File: config.mk
export PLATFORM = ihp-sg13g2
export DESIGN_NAME = multicycle_control_unit
export DESIGN_NICKNAME = d
export VERILOG_FILES = /design/src/rtl/multicycle_control_unit.sv
export SDC_FILE = /design/constraint.sdc
export NUM_CORES = 1
export LEC_CHECK = 0
export ABC_AREA = 0
export BUFFER_PORTS_ARGS = -buffer_cell sg13g2_buf_4
export CAP_MARGIN = 20
export CORE_UTILIZATION = 45
export DETAILED_ROUTE_END_ITERATION = 7
export PLACE_DENSITY = 0.69
export SLEW_MARGIN = 20
export SYNTH_ARGS = -nofsm -noshare
export SYNTH_HDL_FRONTEND = slang
export SYNTH_SLANG_ARGS = --single-unit
File: constraint.sdc
create_clock -name clk -period 1.25 [get_ports clk]
set_input_delay 0.25 -clock clk [delete_from_list [all_inputs] [get_ports clk]]
set_output_delay 0.25 -clock clk [all_outputs]
set_load 0.02 [all_outputs]
File: src/rtl/multicycle_control_unit.sv
// Multi-cycle control unit: sequences FETCH/DECODE/EXEC/MEM/WB with memory/IN wait states and a resumable halt.
// Optional build macro ILLEGAL_TRAP_EN: unlisted opcodes trap to HALT and set a sticky cu_illegal flag.
module multicycle_control_unit #(
  parameter int OPCODE_W = 6,
  parameter int ALUOP_W  = 4,
  parameter int CNT_W    = 16
) (
  input  logic                clk,
  input  logic                rst_n,
  input  logic [OPCODE_W-1:0] opcode,
  input  logic                zero,
  input  logic                mem_ready,
  input  logic                in_valid,
  input  logic                resume,
  output logic                cu_writeReg,
  output logic                cu_regDest,
  output logic                cu_memtoReg,
  output logic                cu_Jump,
  output logic                cu_inSignal,
  output logic                cu_aluScr,
  output logic                cu_writeEnable,
  output logic                cu_readEnable,
  output logic                cu_Branch,
  output logic                cu_hlt,
  output logic [ALUOP_W-1:0]  cu_aluOp,
  output logic                cu_pcWrite,
  output logic                cu_irWrite,
  output logic                cu_outStrobe,
  output logic                cu_illegal,
  output logic [2:0]          cu_state,
  output logic [CNT_W-1:0]    cu_retired
);

  typedef enum logic [2:0] {
    S_IDLE    = 3'd0,
    S_FETCH   = 3'd1,
    S_DECODE  = 3'd2,
    S_EXEC    = 3'd3,
    S_MEM     = 3'd4,
    S_WB      = 3'd5,
    S_WAIT_IN = 3'd6,
    S_HALT    = 3'd7
  } state_t;

  localparam logic [OPCODE_W-1:0] OP_ADD  = OPCODE_W'(8'h00);
  localparam logic [OPCODE_W-1:0] OP_SUB  = OPCODE_W'(8'h01);
  localparam logic [OPCODE_W-1:0] OP_AND  = OPCODE_W'(8'h02);
  localparam logic [OPCODE_W-1:0] OP_OR   = OPCODE_W'(8'h03);
  localparam logic [OPCODE_W-1:0] OP_XOR  = OPCODE_W'(8'h04);
  localparam logic [OPCODE_W-1:0] OP_SLT  = OPCODE_W'(8'h05);
  localparam logic [OPCODE_W-1:0] OP_MUL  = OPCODE_W'(8'h06);
  localparam logic [OPCODE_W-1:0] OP_DIV  = OPCODE_W'(8'h07);
  localparam logic [OPCODE_W-1:0] OP_REM  = OPCODE_W'(8'h08);
  localparam logic [OPCODE_W-1:0] OP_BEQ  = OPCODE_W'(8'h09);
  localparam logic [OPCODE_W-1:0] OP_BNE  = OPCODE_W'(8'h0A);
  localparam logic [OPCODE_W-1:0] OP_ADDI = OPCODE_W'(8'h0B);
  localparam logic [OPCODE_W-1:0] OP_SUBI = OPCODE_W'(8'h0C);
  localparam logic [OPCODE_W-1:0] OP_INC  = OPCODE_W'(8'h0D);
  localparam logic [OPCODE_W-1:0] OP_DEC  = OPCODE_W'(8'h0E);
  localparam logic [OPCODE_W-1:0] OP_LW   = OPCODE_W'(8'h0F);
  localparam logic [OPCODE_W-1:0] OP_SW   = OPCODE_W'(8'h10);
  localparam logic [OPCODE_W-1:0] OP_NOT  = OPCODE_W'(8'h11);
  localparam logic [OPCODE_W-1:0] OP_SLL  = OPCODE_W'(8'h12);
  localparam logic [OPCODE_W-1:0] OP_SRL  = OPCODE_W'(8'h13);
  localparam logic [OPCODE_W-1:0] OP_LWI  = OPCODE_W'(8'h14);
  localparam logic [OPCODE_W-1:0] OP_IN   = OPCODE_W'(8'h15);
  localparam logic [OPCODE_W-1:0] OP_OUT  = OPCODE_W'(8'h16);
  localparam logic [OPCODE_W-1:0] OP_JUMP = OPCODE_W'(8'h17);
  localparam logic [OPCODE_W-1:0] OP_NOP  = OPCODE_W'(8'h18);
  localparam logic [OPCODE_W-1:0] OP_HLT  = OPCODE_W'(8'h19);

  state_t              state_q, state_d;
  logic [OPCODE_W-1:0] opreg_q, opreg_d;
  logic [CNT_W-1:0]    retired_q, retired_d;
  logic                retire;
  logic                is_rtype, is_imm, is_mem;
  logic [ALUOP_W-1:0]  alu_code;

  always_ff @(posedge clk or negedge rst_n) begin
    if (!rst_n) begin
      state_q   <= S_IDLE;
      opreg_q   <= '0;
      retired_q <= '0;
    end else begin
      state_q   <= state_d;
      opreg_q   <= opreg_d;
      retired_q <= retired_d;
    end
  end

`ifdef ILLEGAL_TRAP_EN
  logic illegal_q, illegal_d;

  always_ff @(posedge clk or negedge rst_n) begin
    if (!rst_n) illegal_q <= 1'b0;
    else        illegal_q <= illegal_d;
  end

  assign cu_illegal = illegal_q;
`else
  assign cu_illegal = 1'b0;
`endif

  assign is_rtype = (opreg_q <= OP_REM);
  assign is_imm   = ((opreg_q >= OP_ADDI) && (opreg_q <= OP_DEC)) ||
                    ((opreg_q >= OP_NOT) && (opreg_q <= OP_SRL));
  assign is_mem   = (opreg_q == OP_LW) || (opreg_q == OP_SW);

  // ALU operation shared by EXEC and WB so WB holds what EXEC presented
  always_comb begin
    alu_code = '0;
    case (opreg_q)
      OP_ADD, OP_ADDI, OP_LW, OP_SW:   alu_code = ALUOP_W'(4'b0001);
      OP_SUB, OP_SUBI, OP_BEQ, OP_BNE: alu_code = ALUOP_W'(4'b0010);
      OP_INC:                          alu_code = ALUOP_W'(4'b0011);
      OP_DEC:                          alu_code = ALUOP_W'(4'b0100);
      OP_AND:                          alu_code = ALUOP_W'(4'b0101);
      OP_OR:                           alu_code = ALUOP_W'(4'b0110);
      OP_XOR:                          alu_code = ALUOP_W'(4'b0111);
      OP_NOT:                          alu_code = ALUOP_W'(4'b1000);
      OP_SLL:                          alu_code = ALUOP_W'(4'b1001);
      OP_SRL:                          alu_code = ALUOP_W'(4'b1010);
      OP_SLT:                          alu_code = ALUOP_W'(4'b1011);
      OP_MUL:                          alu_code = ALUOP_W'(4'b1100);
      OP_DIV:                          alu_code = ALUOP_W'(4'b1101);
      OP_REM:                          alu_code = ALUOP_W'(4'b1110);
      default:                         alu_code = '0;
    endcase
  end

  always_comb begin
    state_d        = state_q;
    opreg_d        = opreg_q;
    retire         = 1'b0;
`ifdef ILLEGAL_TRAP_EN
    illegal_d      = illegal_q;
`endif
    cu_writeReg    = 1'b0;
    cu_regDest     = 1'b0;
    cu_memtoReg    = 1'b0;
    cu_Jump        = 1'b0;
    cu_inSignal    = 1'b0;
    cu_aluScr      = 1'b0;
    cu_writeEnable = 1'b0;
    cu_readEnable  = 1'b0;
    cu_Branch      = 1'b0;
    cu_hlt         = 1'b0;
    cu_aluOp       = '0;
    cu_pcWrite     = 1'b0;
    cu_irWrite     = 1'b0;
    cu_outStrobe   = 1'b0;

    case (state_q)
      S_IDLE: state_d = S_FETCH;
      S_FETCH: begin
        cu_readEnable = 1'b1;
        if (mem_ready) begin
          cu_irWrite = 1'b1;
          cu_pcWrite = 1'b1;
          opreg_d    = opcode;
          state_d    = S_DECODE;
        end
      end
      S_DECODE: begin
        if (opreg_q == OP_JUMP) begin
          cu_Jump = 1'b1;
          retire  = 1'b1;
          state_d = S_FETCH;
        end else if (opreg_q == OP_NOP) begin
          retire  = 1'b1;
          state_d = S_FETCH;
        end else if (opreg_q == OP_HLT) begin
          retire  = 1'b1;
          state_d = S_HALT;
        end else if (opreg_q == OP_IN) begin
          state_d = S_WAIT_IN;
        end else if (opreg_q > OP_HLT) begin
`ifdef ILLEGAL_TRAP_EN
          illegal_d = 1'b1;
          state_d   = S_HALT;
`else
          retire  = 1'b1;
          state_d = S_FETCH;
`endif
        end else begin
          state_d = S_EXEC;
        end
      end
      S_EXEC: begin
        cu_aluOp  = alu_code;
        cu_aluScr = is_imm || is_mem;
        if (is_rtype || is_imm || (opreg_q == OP_LWI)) begin
          state_d = S_WB;
        end else if (is_mem) begin
          state_d = S_MEM;
        end else begin
          // Branches and OUT complete here
          cu_Branch    = ((opreg_q == OP_BEQ) && zero) || ((opreg_q == OP_BNE) && !zero);
          cu_outStrobe = (opreg_q == OP_OUT);
          retire       = 1'b1;
          state_d      = S_FETCH;
        end
      end
      S_MEM: begin
        cu_readEnable  = (opreg_q == OP_LW);
        cu_writeEnable = (opreg_q != OP_LW);
        if (mem_ready) begin
          if (opreg_q == OP_LW) begin
            state_d = S_WB;
          end else begin
            retire  = 1'b1;
            state_d = S_FETCH;
          end
        end
      end
      S_WAIT_IN: begin
        cu_inSignal = 1'b1;
        if (in_valid) state_d = S_WB;
      end
      S_WB: begin
        cu_writeReg = 1'b1;
        cu_regDest  = is_rtype;
        cu_memtoReg = (opreg_q == OP_LW);
        cu_inSignal = (opreg_q == OP_IN);
        cu_aluOp    = alu_code;
        cu_aluScr   = is_imm || is_mem;
        retire      = 1'b1;
        state_d     = S_FETCH;
      end
      S_HALT: begin
        cu_hlt = 1'b1;
        if (resume) state_d = S_FETCH;
      end
      default: state_d = S_IDLE;
    endcase
  end

  // Counter saturates rather than wrapping
  assign retired_d = (retire && (retired_q != {CNT_W{1'b1}})) ? retired_q + CNT_W'(1) : retired_q;

  assign cu_state   = state_q;
  assign cu_retired = retired_q;

endmodule

# After elaboration in Yosys (flattened, before gate mapping)
# Memories as Yosys holds them, arrays and structs flattened.
# Cells that the tools add are included.
word_totals:
  ff_bits: 25
  rom_bits: 128
  in_bits: 12
  output_inout_bits: 37
  n_memories: 1
op_classes:
  add_sub_neg: 1
  order_cmp: 6
  eq_ne: 23
  mux: 43
  reduce_logical: 17
mem_list:
  columns: ["name", "depth", "width", "rd", "rd_ports_with_merged_regs", "wr", "line", "text"]
  rows:
  - ["(name not given)", 32, 4, 1, 0, 0, "112", "case (opreg_q)"]
op_table:
  columns: ["op", "count"]
  rows:
  - ["6-bit by 5-bit equality test with 1-bit output (second input constant)", 7]
  - ["3-bit 2-to-1 mux", 11]
  - ["1-bit 2-to-1 mux", 25]
  - ["3-bit case mux with 7 select lines", 1]
  - ["6-bit by 4-bit equality test with 1-bit output (second input constant)", 3]
  - ["16-bit by 1-bit adder with 16-bit output (second input constant)", 1]
  - ["16-bit inequality test (second input constant)", 1]
  - ["3-bit equality test (second input constant)", 4]
  - ["6-bit by 4-bit less-or-equal comparator with 1-bit output (second input constant)", 2]
  - ["4-bit 2-to-1 mux", 2]
  - ["2-bit inequality test (second input constant)", 4]
  - ["3-bit by 2-bit equality test with 1-bit output (second input constant)", 2]
  - ["6-bit by 4-bit greater-or-equal comparator with 1-bit output (second input constant)", 1]
  - ["6-bit by 5-bit greater-or-equal comparator with 1-bit output (second input constant)", 1]
  - ["6-bit by 5-bit > comparator with 1-bit output (second input constant)", 1]
  - ["6-bit by 5-bit less-or-equal comparator with 1-bit output (second input constant)", 1]
  - ["1-bit logical OR", 6]
  - ["6-bit by 4-bit inequality test with 1-bit output (second input constant)", 1]
  - ["1-bit logical AND", 5]
  - ["1-bit case mux with 2 select lines", 2]
  - ["1-bit case mux with 4 select lines", 1]
  - ["4-bit AND reduction", 1]
  - ["2-bit OR reduction", 2]
  - ["3-bit by 1-bit equality test with 1-bit output (second input constant)", 1]
  - ["4 further kinds", 4]

# Depth between registers and ports, before layout
# Gate-level depths: netlist of the first run.
logic_depth:
  word_depth: 8
  mapped_depth: 8

# Worst setup path before layout of the first run
# No wires, ideal clock.
synth_timing:
  path_type: "reg2out"
  start: "reg state_q[0], in the netlist cu_state[0]"
  end: "out cu_pcWrite"
  arrival_ps: 994
  path_slack_ps: 6
  stages_incl_launch_ff: 6
  n_path_buf: 2
  cell_sequence: "dfrbpq_1 inv_1 nor2_1 and2_1 buf_1 buf_1"
synth_via:
  elab_chain_len: 2
synth_rtl:
  columns: ["item", "line", "text"]
  rows:
  - ["start, declared", "72", "state_t state_q, state_d;"]
  - ["start signal, assigned", "85", "state_q <= state_d;"]
  - ["3-bit by 1-bit equality test with 1-bit output", null, null]
  - ["1-bit 2-to-1 mux", null, null]
  - ["end, declared", "26", "output logic cu_pcWrite,"]
# No other way between the ends.

# Final worst setup path of the first run
layout_timing:
  start: "reg opreg_q[2]"
  end: "out cu_readEnable"
layout_via:
  elab_chain_len: 2
layout_rtl:
  columns: ["item", "line", "text"]
  rows:
  - ["start, declared", "73", "logic [OPCODE_W-1:0] opreg_q, opreg_d;"]
  - ["start signal, assigned", "86", "opreg_q <= opreg_d;"]
  - ["6-bit by 4-bit equality test with 1-bit output", "205", "cu_readEnable = (opreg_q == OP_LW);"]
  - ["1-bit case mux with 2 select lines", "153", "case (state_q)"]
  - ["end, declared", "22", "output logic cu_readEnable,"]
# No other way between the ends.

==> run summary, run 1 <==
CP Depth -> 5
Final hold vios -> 0
Max-slew violations -> 0
Max-fanout violation count -> 0
Mapped Cells -> 229
Rel. slew slack -> 91.5%
Min Tclk post-route -> 1.26 ns
DR DRC count -> 0
Metal3 routed WL -> 3.20 mm
Internal power -> 2.74 mW
CTS H-tree depth -> 2
Crit path setup slack, layout -> -0.00861 ns
Clk_skew -> 0.00226 ns
Top Family by Delay on Critical Path -> simple AND/OR/NAND/NOR gates
Data required, critical path -> 1.00 ns
Die Ht -> 119 um
DP Wirelength -> 5.46 mm
Period Utilization, post-route -> 101%
Dominant cell type by area after synthesis -> dfrbpq_1
Num CTS Buffers -> 5
Net Count, Synth -> 241
CP Class -> flop to output port
Worst Tran Pin Value -> 0.213 ns
Worst stage delay on the critical path -> 0.23 ns
Tap cells -> 0
Largest net degree at the start of global routing -> 9
Switching Share -> 37.0%
GR Overflow Total -> 0
Initial core utilization -> 48.1%
Std cell rows -> 21
Clock Latency Late Sink -> 0.19 ns
Post-Route WL -> 7.34 mm
Initial antenna violation count -> 0
Clock sink count -> 25
Via/cell ratio -> 5.85
Startpoint types -> flop
Worst Path Buf+Inv -> 1
Critical-path cell list -> and3_2 > and3_1 > nand3_1 > a21oi_1 > buf_4
PD cells -> 936 nW/um2
CP Max Fanout -> 6
Antenna cell count -> 0
Top Ports -> 49
Logic pwr share -> 55.4%
R2r worst-path depth -> 7
Post-synthesis sequential area ratio -> 38.2%
Max-cap viol count -> 0
Warnings from Yosys -> 1
Hold Crit Start -> opcode[2]
Most used DFF post-synth -> dfrbpq_1
Sequential power share -> 37.2%
R2R Setup Slk -> 0.04 ns
Port bufs -> 47
Number of synthesized register bits -> 25
Placed Instances -> 307
Die span in x -> 119 um
Critical path endpoint category -> output port
Final setup viols -> 3
Most area-consuming cells after synthesis -> dfrbpq_1, a21oi_1, o21ai_1
Post-Layout Cell Count -> 344
First-pass GRT wire length -> 11.3 mm
End point of the critical path -> cu_readEnable
DR iter-0 viols -> 83
Wire per inst -> 21.3 um
Vias -> 2012
Design Area, Final -> 4650 um2
Antenna Nets Post-Route -> 0
Routability cong. -> 0.491
Metal2 wire length -> 3.91 mm
Worst r2r dst -> cu_retired[7]
CP max-delay cell -> dfrbpq_2
Synth-to-layout area growth -> 45.0%
Failing checks -> setup timing
Max rail drop VDD -> 11900 uV
Aggregate global-route resource usage -> 6.81%
CTS Buffer Depth -> 2
Clock Pin Slew Worst Setup and Hold Paths -> 0.04 ns
Synthesized area per cell -> 14.0 um2
Outcome -> finished with violations
Leak -> 161 nW
DR pass1 iterations -> 4
Critical path origin -> opreg_q[2]
Share of cells above drive strength 1 -> 32.8%
Yosys top cell area share -> 38.2%
Wire length on Metal4 -> 234 um
Post-layout nets -> 355
CTS tree -> built
Die area -> 14300 um2
Class of the worst hold path -> input pin to flop
Core ar. -> 6670 um2
Post-Place Cell Area -> 4100 um2
RSZ-0062 raised after global routing -> yes
Post-Syn Area -> 3200 um2
R2r startpoint -> opreg_q[2]
Count of cell types in the netlist -> 31
Root Buffer -> buf_4
Vias in the first global route -> 1902
Fmax -> 795 MHz
Switching power -> 1.61 mW
Tot Pwr -> 4.35 mW
Worst EP arrival -> 1.01 ns
Clock share of power -> 7.5%
-- timing repair --
action                     in CTS  in global routing
hold buffers                    0                  0
pin swaps                       7                 18
resized for setup              20                 42
setup buffers                  15                 15
setup endpoints to repair      16                 32
-- cell usage after synthesis, types with 2 or more instances --
| master | instances |
|---|---|
| nand3_1 | 11 |
| a221oi_1 | 2 |
| buf_2 | 4 |
| nand2_1 | 19 |
| buf_1 | 9 |
| nor4_1 | 4 |
| inv_1 | 12 |
| and3_1 | 4 |
| nand2b_1 | 3 |
| dfrbpq_1 | 25 |
| nand4_1 | 6 |
| mux2_1 | 4 |
| and2_1 | 6 |
| buf_4 | 3 |
| xor2_1 | 13 |
| nor2b_1 | 4 |
| a21oi_1 | 25 |
| a21o_1 | 5 |
| nor2_1 | 17 |
| and4_1 | 3 |
| o21ai_1 | 23 |
| nor3_1 | 9 |
| a22oi_1 | 10 |
-- kinds of logic after synthesis --
family                 count (synthesis)  synth area share [%]
AO/OA/AOI/OAI                         65                  19.9
XOR/XNOR                              14                  6.34
buffers and inverters                 29                  7.31
flip-flops                            25                  38.2
multiplexers                           4                  2.27
other                                  1                 0.227
AND/OR/NAND/NOR                       91                  25.8
-- layout make-up --
cell class,instances,area (um2)
repair buffers,124,1370
clock inverters,3,16.3
inverters,12,78.0
multi-input cells,174,1870
fillers,335,2020
tie cells,1,7.26
clock buffers,5,72.6
flip-flops and latches,25,1240
-- stage by stage --
stage	setup TNS [ns]	setup slack (ns)	hold WS [ns]	util [%]
after floorplan	0	0.00562	0.324	-
after global placement	0	0.0768	0.277	61.5
after detailed placement	0	0.0590	0.284	61.5
after CTS	-0.0996	-0.0285	0.208	65.1
after global routing	-0.894	-0.115	0.216	69.7
final	-0.0197	-0.00861	0.214	69.7
-- flip-flops by register name (all words and copies together), names as in the netlist --
name / count
cu_retired: 16
cu_state: 3
opreg_q: 6
-- metal layers --
metal   share of wire [%]  vias up  track usage (%)
Metal1                  -     1050                -
Metal2                 53      899             17.0
Metal3                 44       63             10.9
Metal4                3.2        0                0
Metal5                  0        -                0
-- worst min-delay path by stage --
| stage | to | slack, ns | depth (start not counted) |
|---|---|---|---|
| 6_report | opreg_q[2] | 0.21 | 3 |
| 3_5_place_dp | cu_retired[10] | 0.28 | 1 |
| 4_1_cts | opreg_q[5] | 0.21 | 3 |
| 3_3_place_gp | cu_retired[10] | 0.28 | 1 |
| 2_1_floorplan | cu_retired[3] | 0.32 | 1 |
| 5_1_grt | opreg_q[2] | 0.22 | 3 |
-- cell usage in the layout, fill, tap and decap left out, types with 10 or more instances in the layout --
cell type / count
a22oi_1: 10
nand2_1: 17
buf_2: 15
a21oi_1: 18
nor2_1: 11
dfrbpq_1: 17
nand3_1: 11
inv_1: 10
buf_1: 56
buf_4: 52
o21ai_1: 23
xor2_1: 13
-- tightest hold or removal path: cells and delay by family --
family	cells	cell delay (ns)
AO/OA/AOI/OAI	1	0.04
AND/OR/NAND/NOR	1	0.03
buffers and inverters	1	0.06
-- power groups by stage --
stage | Sequential (mW) | Combinational [mW] | Clock, mW
after floorplan | 1.66 | 1.10 | 0
after global placement | 1.61 | 1.94 | 0
after detailed placement | 1.62 | 1.95 | 0
after CTS | 1.61 | 2.08 | 0.333
after global routing | 1.65 | 2.63 | 0.363
final | 1.62 | 2.41 | 0.324
(Power assumes the default switching activity.)
==> inputs of run 2 (changes only) <==
Settings changed: MAX_ROUTING_LAYER set to Metal4.
==> run 2 against run 1 <==
  * Combinational power barely moved
  * Clock skew increased by 0.0034 ns
  * Maximum frequency fell by 0.95%
  * The run still ends with setup timing unresolved
  * Final cell count shrank 0.58%
  * Die area unchanged
  * Sequential power about the same
  * Sequential share of layout area about the same
  * Via count rose by 0.40%
  * Wire length rose by 1.4%
  * Worst setup slack worse by 0.012 ns
  * Global-route usage is 2.7 points higher
  * Core utilization fell by 0.054 points
==> run summary, run 2 (synthesized netlist as in run 1, its figures left out) <==
Aggregate global-route resource usage -> 9.47%
Startpoint types -> flop
CTS tree -> built
Place WS -> 0.0590 ns
Initial core utilization -> 48.1%
Post-Place Cell Area -> 4100 um2
Clk_skew -> 0.00569 ns
Die span in x -> 119 um
Min Tclk post-route -> 1.27 ns
Leak -> 160 nW
Top Ports -> 49
Period Utilization, post-route -> 102%
R2R Setup Slk -> 0.03 ns
Clock Latency Late Sink -> 0.20 ns
Wire length on Metal4 -> 179 um
CTS H-tree depth -> 2
Max-cap viol count -> 0
Commonest non-fill, non-tap cells in the layout -> buf_1, buf_4, o21ai_1
Share of cells above drive strength 1 -> 33.6%
Final hold vios -> 0
Wire per inst -> 21.8 um
Worst Hold Depth -> 3
Post-layout nets -> 353
Antenna Nets Post-Route -> 0
Initial antenna violation count -> 0
Critical path endpoint category -> output port
Data required, critical path -> 1.00 ns
Design Area, Final -> 4640 um2
Worst Tran Pin Value -> 0.219 ns
DR pass1 iterations -> 4
Worst hold slack -> 0.212 ns
Finished Core Util -> 69.6%
Hold Path Sink -> opreg_q[2]
CP Max Fanout -> 6
Switching power -> 1.63 mW
Sequential power share -> 37.2%
R2r startpoint -> opreg_q[2]
Fmax -> 787 MHz
CP Class -> flop to output port
Setup TNS -> -0.0454 ns
Die Ht -> 119 um
Switching Share -> 37.3%
GR Overflow Total -> 0
DR DRC count -> 0
Max-slew violations -> 0
Port bufs -> 47
Hold Crit Start -> opcode[2]
Failing checks -> setup timing
Commonest non-fill, non-tap cell in the layout -> buf_1
Routability cong. -> 0.606
Post-CTS Hold Fix Bufs -> 0
First-pass GRT wire length -> 11.3 mm
DP Wirelength -> 5.46 mm
RSZ-0062 raised after global routing -> yes
Clock Pin Slew Worst Setup and Hold Paths -> 0.05 ns
Synth-to-layout area growth -> 44.9%
Final setup viols -> 5
Class of the worst hold path -> input pin to flop
Logic pwr share -> 55.3%
Post-Route WL -> 7.45 mm
Rel. slew slack -> 91.3%
Crit path setup slack, layout -> -0.0207 ns
DR iter-0 viols -> 85
Root Buffer -> buf_4
Largest net degree at the start of global routing -> 9
Outcome -> finished with violations
Clock sink count -> 25
Tap cells -> 0
Num CTS Buffers -> 5
Max-fanout violation count -> 0
Vias in the first global route -> 1898
CTS Buffer Depth -> 2
Metal3 routed WL -> 3.27 mm
Std cell rows -> 21
Worst EP arrival -> 1.02 ns
Max FFs per register -> 16
PD cells -> 940 nW/um2
Clock share of power -> 7.6%
Core ar. -> 6670 um2
Internal power -> 2.74 mW
Max rail drop VDD -> 12200 uV
Metal2 wire length -> 4.00 mm
Worst r2r dst -> cu_retired[7]
R2r worst-path depth -> 7
Antenna cell count -> 0
Die area -> 14300 um2
Via/cell ratio -> 5.91
Vias -> 2020
==> run 2: cell count changes in the layout (fill, tap and decap cells not counted) <==
cell | before | now
buf_1 | 56 | 54
a21oi_1 | 18 | 16
a21oi_2 | 7 | 9
==> run 2: area by class of cell <==
| class | instances | area [um2] |
|---|---|---|
| Clock inverter | 3 | 16.3 |
| Tie cell | 1 | 7.26 |
| Fill cell | 340 | 2020 |
| Inverter | 12 | 78.0 |
| Clock buffer | 5 | 72.6 |
| Timing Repair Buffer | 122 | 1350 |
| Sequential cell | 25 | 1240 |
| Multi-Input combinational cell | 174 | 1880 |
==> run 2: power by group through the flow <==
stage	logic (mW)	registers, mW	clock network (mW)
3_3_place_gp	1.94	1.61	0
6_report	2.41	1.62	0.330
3_5_place_dp	1.95	1.62	0
4_1_cts	2.08	1.61	0.333
2_1_floorplan	1.10	1.66	0
5_1_grt	2.63	1.65	0.363
==> run 2: metrics by stage <==
step                power [mW]  instances
floorplan                 2.76        229
global placement          3.55        307
detailed placement        3.57        307
CTS                       4.02        330
global route              4.65        342
finish                    4.36        342
==> run 2: repair_timing <==
item	in CTS	in global routing
resized for setup	20	44
setup endpoints to repair	16	32
pin swaps	7	17
setup buffers	15	13
==> run 2: per-layer routing <==
metal   track usage (%)  part of all wire (%)  up-vias
Metal5                -                     0        -
Metal4                0                   2.4        0
Metal3             10.9                    44       62
Metal2             17.1                    54      912
Metal1                -                     -     1046
==> run 2: worst max path at each step <==
stage / endpoint / cells past startpoint / start / slack (ns)
after floorplan: cu_pcWrite / 5 / cu_state[0] / 0.006
after global placement: cu_retired[14] / 5 / cu_retired[1] / 0.08
after detailed placement: cu_retired[1] / 6 / opreg_q[2] / 0.06
after CTS: cu_aluOp[0] / 7 / opreg_q[3] / -0.03
after global routing: cu_aluOp[0] / 7 / opreg_q[3] / -0.12
final: cu_readEnable / 5 / opreg_q[2] / -0.02
==> run 2: critical path, cell delays in order, from the launching register on <==
cell      delay, ns
dfrbpq_2       0.23
and3_2         0.16
and3_1         0.15
nand3_1        0.08
a21oi_1        0.09
buf_4          0.12
==> inputs of run 3 (changes only) <==
Clock period 1.25 ns to 1.6 ns, I/O delays scaled along.
==> run 3 against run 2 <==
  * The flow now finishes without violations
  * Wire length fell by 12%
  * Die area unchanged
  * Worst setup slack gained 0.12 ns
  * Total power fell by 33%
  * Register-to-register slack improved by 0.23 ns
  * Clock power fell by 23%
  * Clock skew shrank 0.0017 ns
  * Critical path depth up 1
  * Largest power group unchanged
  * Highest routed layer unchanged
==> run summary, run 3 (synthesized netlist as in run 1, its figures left out) <==
Outcome -> finished clean
Worst Path Buf+Inv -> 2
First-pass GRT wire length -> 10.9 mm
Final hold vios -> 0
Clock sink count -> 25
Die area -> 14300 um2
DR iter-0 viols -> 93
Top Family by Delay on Critical Path -> simple AND/OR/NAND/NOR gates
PD cells -> 730 nW/um2
Die Ht -> 119 um
Max-cap viol count -> 0
Metal2 wire length -> 3.44 mm
CP Max Fanout -> 6
Worst EP arrival -> 1.18 ns
Setup TNS -> 0 ns
GR Overflow Total -> 0
Tap cells -> 0
CP max-delay cell -> dfrbpq_1
Fmax -> 666 MHz
Data required, critical path -> 1.28 ns
Crit path top cell by count -> nand2_1
Initial core utilization -> 48.1%
RSZ-0062 raised after global routing -> no
Post-layout nets -> 301
Class of the worst hold path -> input pin to flop
Leak -> 188 nW
Via/cell ratio -> 5.92
Commonest non-fill, non-tap cell in the layout -> buf_4
Std cell rows -> 21
FILL cells -> 391
Startpoint types -> flop
Period Utilization, post-route -> 93.8%
Worst hold slack -> 0.281 ns
DR pass1 iterations -> 4
Highest metal used -> Metal4
Port bufs -> 47
DP Wirelength -> 5.21 mm
Min Tclk post-route -> 1.50 ns
Post-Route WL -> 6.57 mm
Initial antenna violation count -> 0
Antenna cell count -> 0
Top Ports -> 49
CTS H-tree depth -> 2
Routability cong. -> 0.603
Share of cells above drive strength 1 -> 20.0%
Num CTS Buffers -> 5
Core ar. -> 6670 um2
Aggregate global-route resource usage -> 9.07%
Clk_skew -> 0.00396 ns
Max-fanout violation count -> 0
Worst Tran Pin Value -> 0.332 ns
Max-slew violations -> 0
Rel. slew slack -> 86.7%
Max FFs per register -> 16
Vias in the first global route -> 1831
Antenna Nets Post-Route -> 0
CP Class -> flop to output port
Critical path endpoint category -> output port
Wire per inst -> 22.6 um
Metal3 routed WL -> 3.06 mm
Critical-path cell list -> inv_1 > nand2_1 > nor2_1 > nand2_1 > nor4_1 > buf_4
CTS Buffer Depth -> 2
CTS tree -> built
Post-CTS Hold Fix Bufs -> 0
Synth-to-layout area growth -> 24.4%
Clock Latency Late Sink -> 0.20 ns
Max rail drop VDD -> 18300 uV
Vias -> 1716
Die span in x -> 119 um
Clock Pin Slew Worst Setup and Hold Paths -> 0.04 ns
Largest net degree at the start of global routing -> 9
DR DRC count -> 0
Final setup viols -> 0
Root Buffer -> buf_4
Wire length on Metal4 -> 67 um
Worst stage delay on the critical path -> 0.24 ns
Commonest non-fill, non-tap cells in the layout -> buf_4, a21oi_1, dfrbpq_1
==> run 3: tightest hold or removal path: stages <==
cell and delay, ns:
buf_4 0.06, nand2_1 0.03, o21ai_1 0.04
==> run 3: path summary, 6_finish.rpt <==
kind | depth (start not counted) | startpoint | to | slack (ns)
max | 6 | opreg_q[3] | cu_Jump | 0.1
min | 3 | opcode[3] | opreg_q[3] | 0.28
max reg2reg | 6 | cu_state[0] | cu_retired[4] | 0.26
min reg2reg | 1 | cu_retired[10] | cu_retired[10] | 0.29
max in group asynchronous | 2 | rst_n | cu_retired[14] | 1.01
min in group asynchronous | 1 | rst_n | cu_retired[0] | 0.31
==> run 3: where the power goes <==
group	internal, mW	switching, mW
registers	1.12	0.177
logic	0.577	0.785
clock network	0.121	0.133
total	1.82	1.09
==> run 3: final cells by class <==
class                   instances  area, um2  share of cell area [%]
inverters                      12       68.9                    1.73
multi-input cells             174       1740                    43.6
clock inverters                 3       16.3                   0.410
flip-flops and latches         25       1220                    30.7
repair buffers                 70        858                    21.5
clock buffers                   5       72.6                    1.82
tie cells                       1       7.26                   0.182
==> run 3: through the flow <==
stage / std cells / power, mW / utilization [%] / worst slack, ns / instance area, um2
CTS: 290 / 2.91 / 59.7 / 0.0761 / 3980
detailed placement: 282 / 2.65 / 58.4 / 0.276 / 3890
floorplan: 229 / 2.16 / - / 0.286 / 3200
global route: 290 / 3.11 / 59.8 / 0.00738 / 3990
global placement: 282 / 2.65 / 58.4 / 0.301 / 3890
finish: 290 / 2.91 / 59.8 / 0.0984 / 3990
==> run 3: timing repair <==
action / 4_1_cts / 5_1_grt
setup buffers: 0 / 0
endpoints found under the setup margin: 0 / 2
resized for setup: 0 / 2
==> run 3: per-layer routing <==
metal	vias to the layer above	track usage, %
Metal2	755	16.1
Metal5	-	-
Metal4	0	0
Metal1	941	-
Metal3	20	10.6
